`src/rtl/registers.sv`:
```
// registers: four-entry N-bit register file with two combinational read
// ports and one write port whose address field carries a write-disable bit.
// Optional build macro REGISTERS_BYPASS_EN adds write-first forwarding, so a
// read that matches the pending write address returns the incoming data
// before the clock edge. Without the macro, reads show stored contents only.
module registers #(
  parameter int N = 32
) (
  input  logic         clk,
  input  logic         rst,
  input  logic [1:0]   r1,
  input  logic [1:0]   r2,
  input  logic [2:0]   w1,
  input  logic [N-1:0] w,
  output logic [N-1:0] v1,
  output logic [N-1:0] v2
);

  localparam int NUM_REGS = 4;

  // w1[2] set means the cycle carries no write (codes 4..7 are no-ops).
  logic       wr_en;
  logic [1:0] wr_addr;

  assign wr_en   = ~w1[2];
  assign wr_addr = w1[1:0];

  // Stored contents gathered from the per-register slices for the read muxes.
  logic [NUM_REGS-1:0][N-1:0] regs_q;

  generate
    for (genvar gi = 0; gi < NUM_REGS; gi++) begin : g_reg
      logic [N-1:0] data_q;
      logic [N-1:0] data_d;
      logic         hit;

      assign hit = wr_en && (wr_addr == 2'(gi));

      // Next state: take the full write word on an address hit, else hold.
      always_comb begin
        data_d = data_q;
        if (hit) begin
          data_d = w;
        end
      end

      // Storage: cleared asynchronously while rst is low, loaded on clk rise.
      always_ff @(posedge clk or negedge rst) begin
        if (!rst) begin
          data_q <= '0;
        end else begin
          data_q <= data_d;
        end
      end

      assign regs_q[gi] = data_q;
    end
  endgenerate

  // Forwarding is only meaningful out of reset; during reset the outputs must
  // track the cleared registers regardless of what sits on the write port.
  logic fwd_ok;
  assign fwd_ok = rst && wr_en;

  // Read port 1: stored value, optionally overridden by a matching write.
  always_comb begin
    v1 = regs_q[r1];
`ifdef REGISTERS_BYPASS_EN
    if (fwd_ok && (wr_addr == r1)) begin
      v1 = w;
    end
`else
    if (fwd_ok && 1'b0) begin
      v1 = w;
    end
`endif
  end

  // Read port 2: identical rule, fully independent of port 1.
  always_comb begin
    v2 = regs_q[r2];
`ifdef REGISTERS_BYPASS_EN
    if (fwd_ok && (wr_addr == r2)) begin
      v2 = w;
    end
`else
    if (fwd_ok && 1'b0) begin
      v2 = w;
    end
`endif
  end

endmodule

```
`config.mk`:
```
export PLATFORM = asap7
export DESIGN_NAME = registers
export DESIGN_NICKNAME = d
export VERILOG_FILES = /design/src/rtl/registers.sv
export SDC_FILE = /design/constraint.sdc
export NUM_CORES = 1
export LEC_CHECK = 0
export BUFFER_PORTS_ARGS = -buffer_cell BUFx3_ASAP7_75t_R
export CAP_MARGIN = 25
export CORE_MARGIN = 1.2
export CORE_UTILIZATION = 53
export CORNER = TC
export DETAILED_ROUTE_END_ITERATION = 10
export PLACE_DENSITY = 0.81
export SLEW_MARGIN = 30
export SYNTH_ARGS = -nofsm -noshare
export SYNTH_HDL_FRONTEND = slang
export SYNTH_SLANG_ARGS = --single-unit
```
`constraint.sdc`:
```
# times in ps, capacitances in fF
create_clock -name clk -period 530 [get_ports clk]
set_clock_uncertainty 20 [all_clocks]
set_input_delay 79.5 -clock clk [delete_from_list [all_inputs] [get_ports clk]]
set_output_delay 79.5 -clock clk [all_outputs]
set_load 1 [all_outputs]
```
==> results of run 1 <==
## logic make-up after synthesis
| group | Yosys count | share of synthesized area [%] |
|---|---|---|
| AOI/OAI and AO/OA | 320 | 26.15 |
| and+or+nand+nor | 261 | 20.75 |
| buffers and inverters | 216 | 11.22 |
| DFF | 128 | 41.85 |
| other | 1 | 0.03772 |
## worst max path at each step
stage,startpoint,endpoint,cells after the start
floorplan,r2[1],v2[23],5
global placement,r2[0],v2[0],5
detailed placement,r2[0],v2[27],5
global route,r2[0],v2[0],6
CTS,r2[0],v2[27],5
finish,r2[0],v2[29],6
## critical path: stages
cell and delay, ps:
BUFx3 48, INVx1 63, BUFx6f 40, OA211x2 41, AO21x1 25, BUFx3 20
## metal layers
metal  vias up  global-route usage, %  wire [µm]
M1        3433                      -          -
M2        5056                  25.21        896
M3         741                  23.25       1417
M4          97                  2.668        347
M5           0                  2.914         87
M6           0                      0          0
M7           -                      0          0
## layout by cell type, fill, tap and decap left out
| cell | netlist | layout |
|---|---|---|
| AO21x1 | 224 | 224 |
| INVx1 | 131 | 131 |
| DFFASRHQNx1 | 128 | 128 |
| TIEHIx1 | 1 | 128 |
| BUFx3 | 15 | 109 |
| NOR2x1 | 96 | 96 |
| NAND2x1 | 65 | 65 |
| OA211x2 | 64 | 64 |
| BUFx2 | 55 | 37 |
| AND4x1 | 32 | 32 |
| AND3x1 | 32 | 32 |
| OR4x1 | 32 | 32 |
| OA21x2 | 32 | 32 |
| BUFx10 | 0 | 19 |
| BUFx6f | 11 | 12 |
| BUFx8 | 0 | 6 |
| BUFx4 | 0 | 3 |
| INVx2 | 2 | 2 |
| INVx3 | 0 | 2 |
| BUFx24 | 0 | 2 |
| NOR3x2 | 1 | 1 |
| OR3x2 | 1 | 1 |
| NOR2x2 | 1 | 1 |
| AND3x2 | 1 | 1 |
## power groups by stage
stage	Clock (mW)	Combinational [mW]	Sequential [mW]
floorplan	0	0.204	0.339
global placement	0	0.265	0.344
detailed placement	0	0.267	0.344
CTS	0.312	0.272	0.340
global route	0.322	0.291	0.343
finish	0.311	0.277	0.340
## area by class of cell
class                   count  area share [%]
multi-input cells         581           39.48
repair buffers            159           10.78
inverters                 133           4.245
clock inverters             2          0.1059
tie cells                 128           4.065
flip-flops and latches    128           35.23
clock buffers              29           3.811
well taps                 108           2.286
## stage by stage
stage / power (mW) / instance area, µm²
after detailed placement: 0.6117 / 128.4
after global placement: 0.6086 / 128.4
after floorplan: 0.5428 / 121.5
final: 0.9275 / 137.7
after global routing: 0.9552 / 137.7
after CTS: 0.9235 / 135.6
==> reports/qor.yml, run 1 <==
largest_register_ff_count: 128
dp_worst_setup_slack_ps: 49.93
cts_buffer_depth: 2
first_pass_iters: 4
setup_viol: 0
num-nets-final: 1189
initial_core_util_pct: 53.95
worst_setup_hold_path_clk_slew_ps: 16
power_frac_clock_pct: 33.5
reg.largest.list: "g.data_q: 128 flops"
cp.required_ps: 431
synthToLayoutAreaGrowth_pct: 18.78
critPathKind: "input pin to output port"
fp-row-count: 54
grt_pass1_vias: 8293
io_pins: 105
ctsResizeCount: 0
holdBufCountCts: 25
seqPwrFrac_pct: 36.6
grt.total_usage_pct: 11.09
drive_gt1_share_pct: 25.17
ys_ff_latch: 128
holdWs_ps: 14.71
cts_buffers: 17
yosysTopAreaCell: "DFFASRHQNx1"
nFillCells: 1181
largest-register: "g.data_q"
syn_area_um2: 116.0
synth.distinct_cells: 20
powerDensity_mw_per_mm2: 6734
yosysWarnings: 1
cp-start-kind: "input pin"
p_int_mw: 0.6452
p_sw_mw: 0.2822
seq_area_frac_synth_pct: 41.85
r2r_setup_slack_ps: 380
first_iter_violations: 345
wire_per_inst_um: 2.168
synthTopCellsByArea: "DFFASRHQNx1 42%, AO21x1 17%, NOR2x1 7.2%"
worst_pin_slew_ps: 163.8
drc: 0
vias: 9327
multi_input_area_um2: 54.38
setup_ws_ps: 104.5
synth_cells: 926
synth_commonest_cells: "224 x AO21x1, 131 x INVx1, 128 x DFFASRHQNx1"
arrival_ps: 326
vdd_drop_max_uv: 2381
die_x_um: 17.19
post-cts-setup-buffer-count: 0
maxSlewViolCount: 0
drtAntennaViolNets: 0
cts_tree: "built"
antennaDiodeCount: 0
vias_per_cell: 7.356
r2r_end: "g_reg[2].data_q[15]"
clk_latency_ps: 84
r2r_start: "g_reg[2].data_q[15]"
grt_max_degree: 129
hpwl_um: 1660
run_status: "finished, final reports clean"
critPathMaxFanout: 33
totalWireLength_um: 2749
fin_util_pct: 64.08
maxCapViolCount: 0
final_cells: 1268
fmax_mhz: 2350
root_buffer: "BUFx4"
final-seq-area_um2: 48.52
grt_pass1_wl_um: 4257
p_leak_nw: 94.94
die_y_um: 17.19
switching_share_pct: 30.43
synth.most_common_cell: "AO21x1"
port_buffers: 104
p_comb_share_pct: 29.9
fin_crit_sh_pct: 80.28
hold_path.class: "input pin to asynchronous set/reset pin"
fin_setup_tns_ps: 0
gp_congestion: 0.5529
htree_levels: 4
cts.sink_count: 128
coreArea_um2: 214.9
synth.top_cell.area_share_pct: 41.85
reg2reg_depth: 2
postSynth.asyncResetShare_pct: 100.0
placed_cells: 1197
syn_area_per_cell_um2: 0.1252
hold_violations: 0
slew_headroom_pct: 48.80
rsz0062_at_grt: "false"
crit_path_end_kind: "output port"
overflow: 0
period_minus_slack_ps: 425.5
die_area_um2: 295.5
synth_ff_type: "DFFASRHQNx1"
(Power assumes the default switching activity.)
==> run 2, diff against run 1 <==
- PLACE_DENSITY: 0.81 -> 0.84
- clock period: 530 -> 385 ps (I/O delays scaled with it)
==> run 2 against run 1 <==
Net effect:
- sequential share of layout area shrank 0.59 points
- critical path depth is the same
- sequential power up 37%
- critical path type unchanged
==> reports/qor.yml, run 2 (synthesis results as in run 1) <==
vias_per_cell: 7.313  # was 7.356
power_mw: 1.263  # was 0.9275 mW
r2r_start: "g_reg[2].data_q[18]"  # was g_reg[2].data_q[15]
hold_path.class: "input pin to asynchronous set/reset pin"  # unchanged
cts_buffer_depth: 2  # unchanged
vias: 9566  # was 9327
run_status: "finished, final reports clean"  # unchanged
port_buffers: 104  # unchanged
root_buffer: "BUFx4"  # unchanged
reg2reg_depth: 2  # unchanged
fin_crit_sh_pct: 88.30
die_area_um2: 295.5  # unchanged
p_sw_mw: 0.3890  # was 0.2822 mW
reg.largest.list: "g.data_q: 128 flops"  # unchanged
totalWireLength_um: 2819  # was 2749 µm
gp_congestion: 0.5508  # was 0.5529
setup_viol: 0  # unchanged
slew_headroom_pct: 53.41  # was 48.80%
grt.total_usage_pct: 11.52  # was 11.09%
vdd_drop_max_uv: 3071  # was 2381 µV
layout_commonest_cell: "AO21x1"  # unchanged
grt_pass1_wl_um: 4404  # was 4257 µm
cts_buffers: 17  # unchanged
fp-row-count: 54  # unchanged
p_leak_nw: 96.88  # was 94.94 nW
switching_share_pct: 30.80  # was 30.43%
post-cts-setup-buffer-count: 0  # unchanged
first_iter_violations: 290  # was 345
io_pins: 105  # unchanged
critPathKind: "input pin to output port"  # unchanged
cts.sink_count: 128  # unchanged
wire_per_inst_um: 2.155  # was 2.168 µm
hpwl_um: 1711  # was 1660 µm
r2r_end: "g_reg[2].data_q[18]"  # was g_reg[2].data_q[15]
grt_pass1_vias: 8500  # was 8293
critPathMaxFanout: 31  # was 33
antennaDiodeCount: 0  # unchanged
hold_violations: 0  # unchanged
overflow: 0  # unchanged
maxCapViolCount: 0  # unchanged
p_comb_share_pct: 30.6  # was 29.9%
final_cell_mix: "224 x AO21x1, 131 x INVx1, 128 x DFFASRHQNx1, 128 x TIEHIx1, 115 x BUFx3"  # was 224 x AO21x1, 131 x INVx1, 128 x DFFASRHQNx1, 128 x TIEHIx1, 109 x BUFx3
grt_max_degree: 71  # was 129
synthToLayoutAreaGrowth_pct: 20.80  # was 18.78%
cts_tree: "built"  # unchanged
powerDensity_mw_per_mm2: 9016  # was 6734 mW/mm²
worst_pin_slew_ps: 149.1  # was 163.8 ps
largest-register: "g.data_q"  # unchanged
coreArea_um2: 214.9  # unchanged
cp-start-kind: "input pin"  # unchanged
seqPwrFrac_pct: 37.0  # was 36.6%
p_int_mw: 0.8738  # was 0.6452 mW
htree_levels: 4  # unchanged
fin_setup_tns_ps: 0  # unchanged
worst_setup_hold_path_clk_slew_ps: 14  # was 16 ps
drive_gt1_share_pct: 27.67  # was 25.17%
crit_path_end_kind: "output port"  # unchanged
maxSlewViolCount: 0  # unchanged
die_x_um: 17.19  # unchanged
period_minus_slack_ps: 340.0
arrival_ps: 262  # was 326 ps
drtAntennaViolNets: 0  # unchanged
initial_core_util_pct: 53.95  # unchanged
cp.required_ps: 307  # was 431 ps
num-nets-final: 1230  # was 1189
r2r_setup_slack_ps: 236  # was 380 ps
rsz0062_at_grt: "false"  # unchanged
drc: 0  # unchanged
first_pass_iters: 4  # unchanged
power_frac_clock_pct: 32.4  # was 33.5%
largest_register_ff_count: 128  # unchanged
die_y_um: 17.19  # unchanged
fmax_mhz: 2942
clk_latency_ps: 83  # was 84 ps
-- run 2: changes by cell type in the layout (fill, tap and decap cells not counted), sizes merged --
cell,change
BUF,+39
INV,+1
-- run 2: metrics by stage --
| stage | utilization, % | setup WS, ps | area (µm²) | std cells | hold WS (ps) |
|---|---|---|---|---|---|
| after floorplan | - | 130.7 | 121.5 | 1053 | 16.59 |
| after global placement | 60.49 | 56.65 | 130.0 | 1210 | 52.63 |
| after detailed placement | 60.49 | 56.37 | 130.0 | 1210 | 53.03 |
| after CTS | 65.17 | 55.49 | 140.1 | 1308 | 4.005 |
| after global routing | 65.17 | 43.30 | 140.1 | 1308 | 2.052 |
| final | 65.17 | 45.05 | 140.1 | 1308 | 5.511 |
-- run 2: layout make-up --
class	count	area (µm²)
Tie cell	128	5.599
Tap cell	108	3.149
Clock buffer	27	4.870
Inverter	133	5.847
Fill cell	1143	74.87
Clock inverter	3	0.2333
Multi-Input combinational cell	581	54.38
Timing Repair Buffer	200	17.47
Sequential cell	128	48.52
-- run 2: how the worst max path moves through the flow --
| stage | start | endpoint | slack (ps) |
|---|---|---|---|
| after floorplan | r2[1] | v2[23] | 131 |
| after global placement | r2[1] | v2[8] | 57 |
| after detailed placement | r1[1] | v1[31] | 56 |
| after CTS | r1[1] | v1[31] | 55 |
| after global routing | r2[1] | v2[14] | 43 |
| final | r2[1] | v2[13] | 45 |
-- run 2: power by group through the flow --
stage	Clock (mW)	Sequential (mW)	Combinational [mW]
detailed placement	0	0.473	0.372
global route	0.424	0.471	0.406
global placement	0	0.473	0.368
finish	0.409	0.467	0.387
CTS	0.409	0.467	0.386
floorplan	0	0.467	0.280
-- run 2: layer usage --
layer	vias to the layer above	wire length, µm	global-route usage, %
M1	3514	-	-
M2	5123	898	27.15
M3	820	1410	23.51
M4	109	420	2.602
M5	0	90	3.009
M6	0	0	0
M7	-	0	0
-- run 2: worst max-delay path, stage by stage --
cell and delay [ps]:
BUFx4 47, BUFx6f 46, NAND2x1 13, OA211x2 36
AO21x1 23, BUFx3 18
-- run 2: what timing repair did --
| item | CTS | global route |
|---|---|---|
| hold endpoints to repair | 144 | 0 |
| resized for setup | 0 | 0 |
| hold buffers | 68 | 0 |
==> run 3, diff against run 2 <==
- CTS_BUF_LIST: default -> BUFx2_ASAP7_75t_R BUFx4_ASAP7_75t_R BUFx8_ASAP7_75t_R
==> run 3 against run 2 <==
Net effect:
- the flow now finishes with violations (hold timing)
- critical endpoint unchanged
- clock power decreased by 16%
- wire length shrank 0.89%
- global-route usage fell by 0.085 points
- sequential power about the same
- cell area fell by 0.75%
- sequential cell count stayed put
- largest power group unchanged
- via count shrank 0.75%
- sequential share of layout area rose by 0.26 points
- register-to-register slack about the same
==> reports/qor.yml, run 3 (synthesis results as in run 1) <==
critPathMaxFanout: 31  # unchanged
antennaDiodeCount: 0  # unchanged
die_area_um2: 295.5  # unchanged
powerDensity_mw_per_mm2: 8605  # was 9016 mW/mm²
setup_viol: 0  # unchanged
gp_congestion: 0.5508  # unchanged
worst_pin_slew_ps: 182.7  # was 149.1 ps
switching_share_pct: 31.80  # was 30.80%
reg.largest.list: "g.data_q: 128 flops"  # unchanged
grt.total_usage_pct: 11.43  # was 11.52%
clk_latency_ps: 77  # was 83 ps
io_pins: 105  # unchanged
cts.sink_count: 128  # unchanged
p_int_mw: 0.8157  # was 0.8738 mW
period_minus_slack_ps: 341.0  # was 340.0 ps
final_cell_mix: "224 x AO21x1, 131 x INVx1, 128 x DFFASRHQNx1, 128 x TIEHIx1, 115 x BUFx3"  # unchanged
slowest_stage: "BUFx4"  # unchanged
ctsResizeCount: 0  # unchanged
critPathKind: "input pin to output port"  # unchanged
htree_levels: 4  # unchanged
violations: "hold timing"
die_x_um: 17.19  # unchanged
cts_buffer_depth: 2  # unchanged
coreArea_um2: 214.9  # unchanged
worst_setup_hold_path_clk_slew_ps: 15  # was 14 ps
arrival_ps: 263  # was 262 ps
drc: 0  # unchanged
grt_max_degree: 71  # unchanged
nFillCells: 1151  # was 1143
wire_per_inst_um: 2.143  # was 2.155 µm
p_sw_mw: 0.3804  # was 0.3890 mW
layout_commonest_cell: "AO21x1"  # unchanged
totalWireLength_um: 2794  # was 2819 µm
fp-row-count: 54  # unchanged
run_status: "finished, violations left"  # was finished, final reports clean
first_pass_iters: 4  # unchanged
grt_pass1_wl_um: 4386  # was 4404 µm
crit_chain: "BUFx4 > BUFx6f > NAND2x1 > OA211x2 > AO21x1 > BUFx3"  # unchanged
cp.required_ps: 307  # about the same
slew_headroom_pct: 42.90  # was 53.41%
p_comb_share_pct: 32.2  # was 30.6%
cts_buffers: 17  # unchanged
cp-start-kind: "input pin"  # unchanged
fin_crit_sh_pct: 88.56  # was 88.30%
port_buffers: 104  # unchanged
die_y_um: 17.19  # unchanged
hpwl_um: 1711  # unchanged
synthToLayoutAreaGrowth_pct: 19.89  # was 20.80%
power_frac_clock_pct: 28.7  # was 32.4%
initial_core_util_pct: 53.95  # unchanged
largest-register: "g.data_q"  # unchanged
grt_pass1_vias: 8461  # was 8500
p_leak_nw: 95.00  # was 96.88 nW
rsz0062_at_grt: "false"  # unchanged
crit_path_max_incr_delay_ps: 47  # about the same
hold_violations: 1  # was 0
cts_tree: "built"  # unchanged
drtAntennaViolNets: 0  # unchanged
fmax_mhz: 2933  # was 2942 MHz
largest_register_ff_count: 128  # unchanged
holdWs_ps: -0.7390  # was 5.511 ps
vdd_drop_max_uv: 2829  # was 3071 µV
num-nets-final: 1226  # was 1230
seqPwrFrac_pct: 39.0  # was 37.0%
maxCapViolCount: 0  # unchanged
crit_path_end_kind: "output port"  # unchanged
root_buffer: "BUFx4"  # unchanged
power_mw: 1.196  # was 1.263 mW
maxSlewViolCount: 0  # unchanged
overflow: 0  # unchanged
vias_per_cell: 7.281  # was 7.313
drive_gt1_share_pct: 27.42  # was 27.67%
vias: 9494  # was 9566
fin_setup_tns_ps: 0  # unchanged
first_iter_violations: 301  # was 290
hold_path.class: "input pin to asynchronous set/reset pin"  # unchanged
run 3: area by class of cell:
cell class,count,area (µm²),share of cell area (%)
clock buffer,25,3.995,2.874
inverter,133,5.847,4.206
multi-input combinational,581,54.38,39.12
timing repair buffer,196,17.18,12.35
tap,108,3.149,2.265
tie,128,5.599,4.027
sequential,128,48.52,34.90
clock inverter,5,0.3499,0.2517
run 3: final timing paths:
check                                    startpoint                   to  slack, ps  cells after the start
worst max-delay path                          r2[1]               v2[13]         44                      6
worst min-delay path                            rst  g_reg[1].data_q[10]       -0.7                      2
worst max register to register  g_reg[2].data_q[15]  g_reg[2].data_q[15]        236                      2
worst min register to register  g_reg[3].data_q[21]  g_reg[3].data_q[21]         53                      2
max in group asynchronous                       rst  g_reg[0].data_q[20]        221                      3
min in group clk                              w[17]  g_reg[0].data_q[17]          5                      3
run 3: through the flow:
stage	setup WS, ps	std cells	cell area (µm²)	util (%)
2_1_floorplan	130.7	1053	121.5	-
3_3_place_gp	56.65	1210	130.0	60.49
3_5_place_dp	56.37	1210	130.0	60.49
4_1_cts	56.29	1303	138.9	64.65
5_1_grt	43.73	1304	139.0	64.68
6_report	44.05	1304	139.0	64.68
run 3: worst max-delay path, delay by kind of cell:
kind                   cells  cell delay, ps
and+or+nand+nor            1              13
AOI/OAI and AO/OA          2              59
buffers and inverters      3             111
run 3: power by group through the flow:
stage | Clock (mW) | Sequential (mW) | Combinational [mW]
finish | 0.344 | 0.467 | 0.385
detailed placement | 0 | 0.473 | 0.372
CTS | 0.345 | 0.467 | 0.385
global placement | 0 | 0.473 | 0.368
global route | 0.359 | 0.470 | 0.405
floorplan | 0 | 0.467 | 0.280
run 3: repair_timing:
action                     CTS  global route
setup endpoints to repair    0             0
hold buffers                63             1
hold endpoints to repair   144             1
setup buffers                0             0
run 3: routing by layer:
layer | GRT usage [%] | vias to the layer above | routed length (µm)
M7 | 0 | - | 0
M6 | 0 | 0 | 0
M5 | 3.225 | 0 | 92
M4 | 2.328 | 106 | 414
M3 | 23.47 | 824 | 1396
M2 | 26.81 | 5058 | 891
M1 | - | 3506 | -
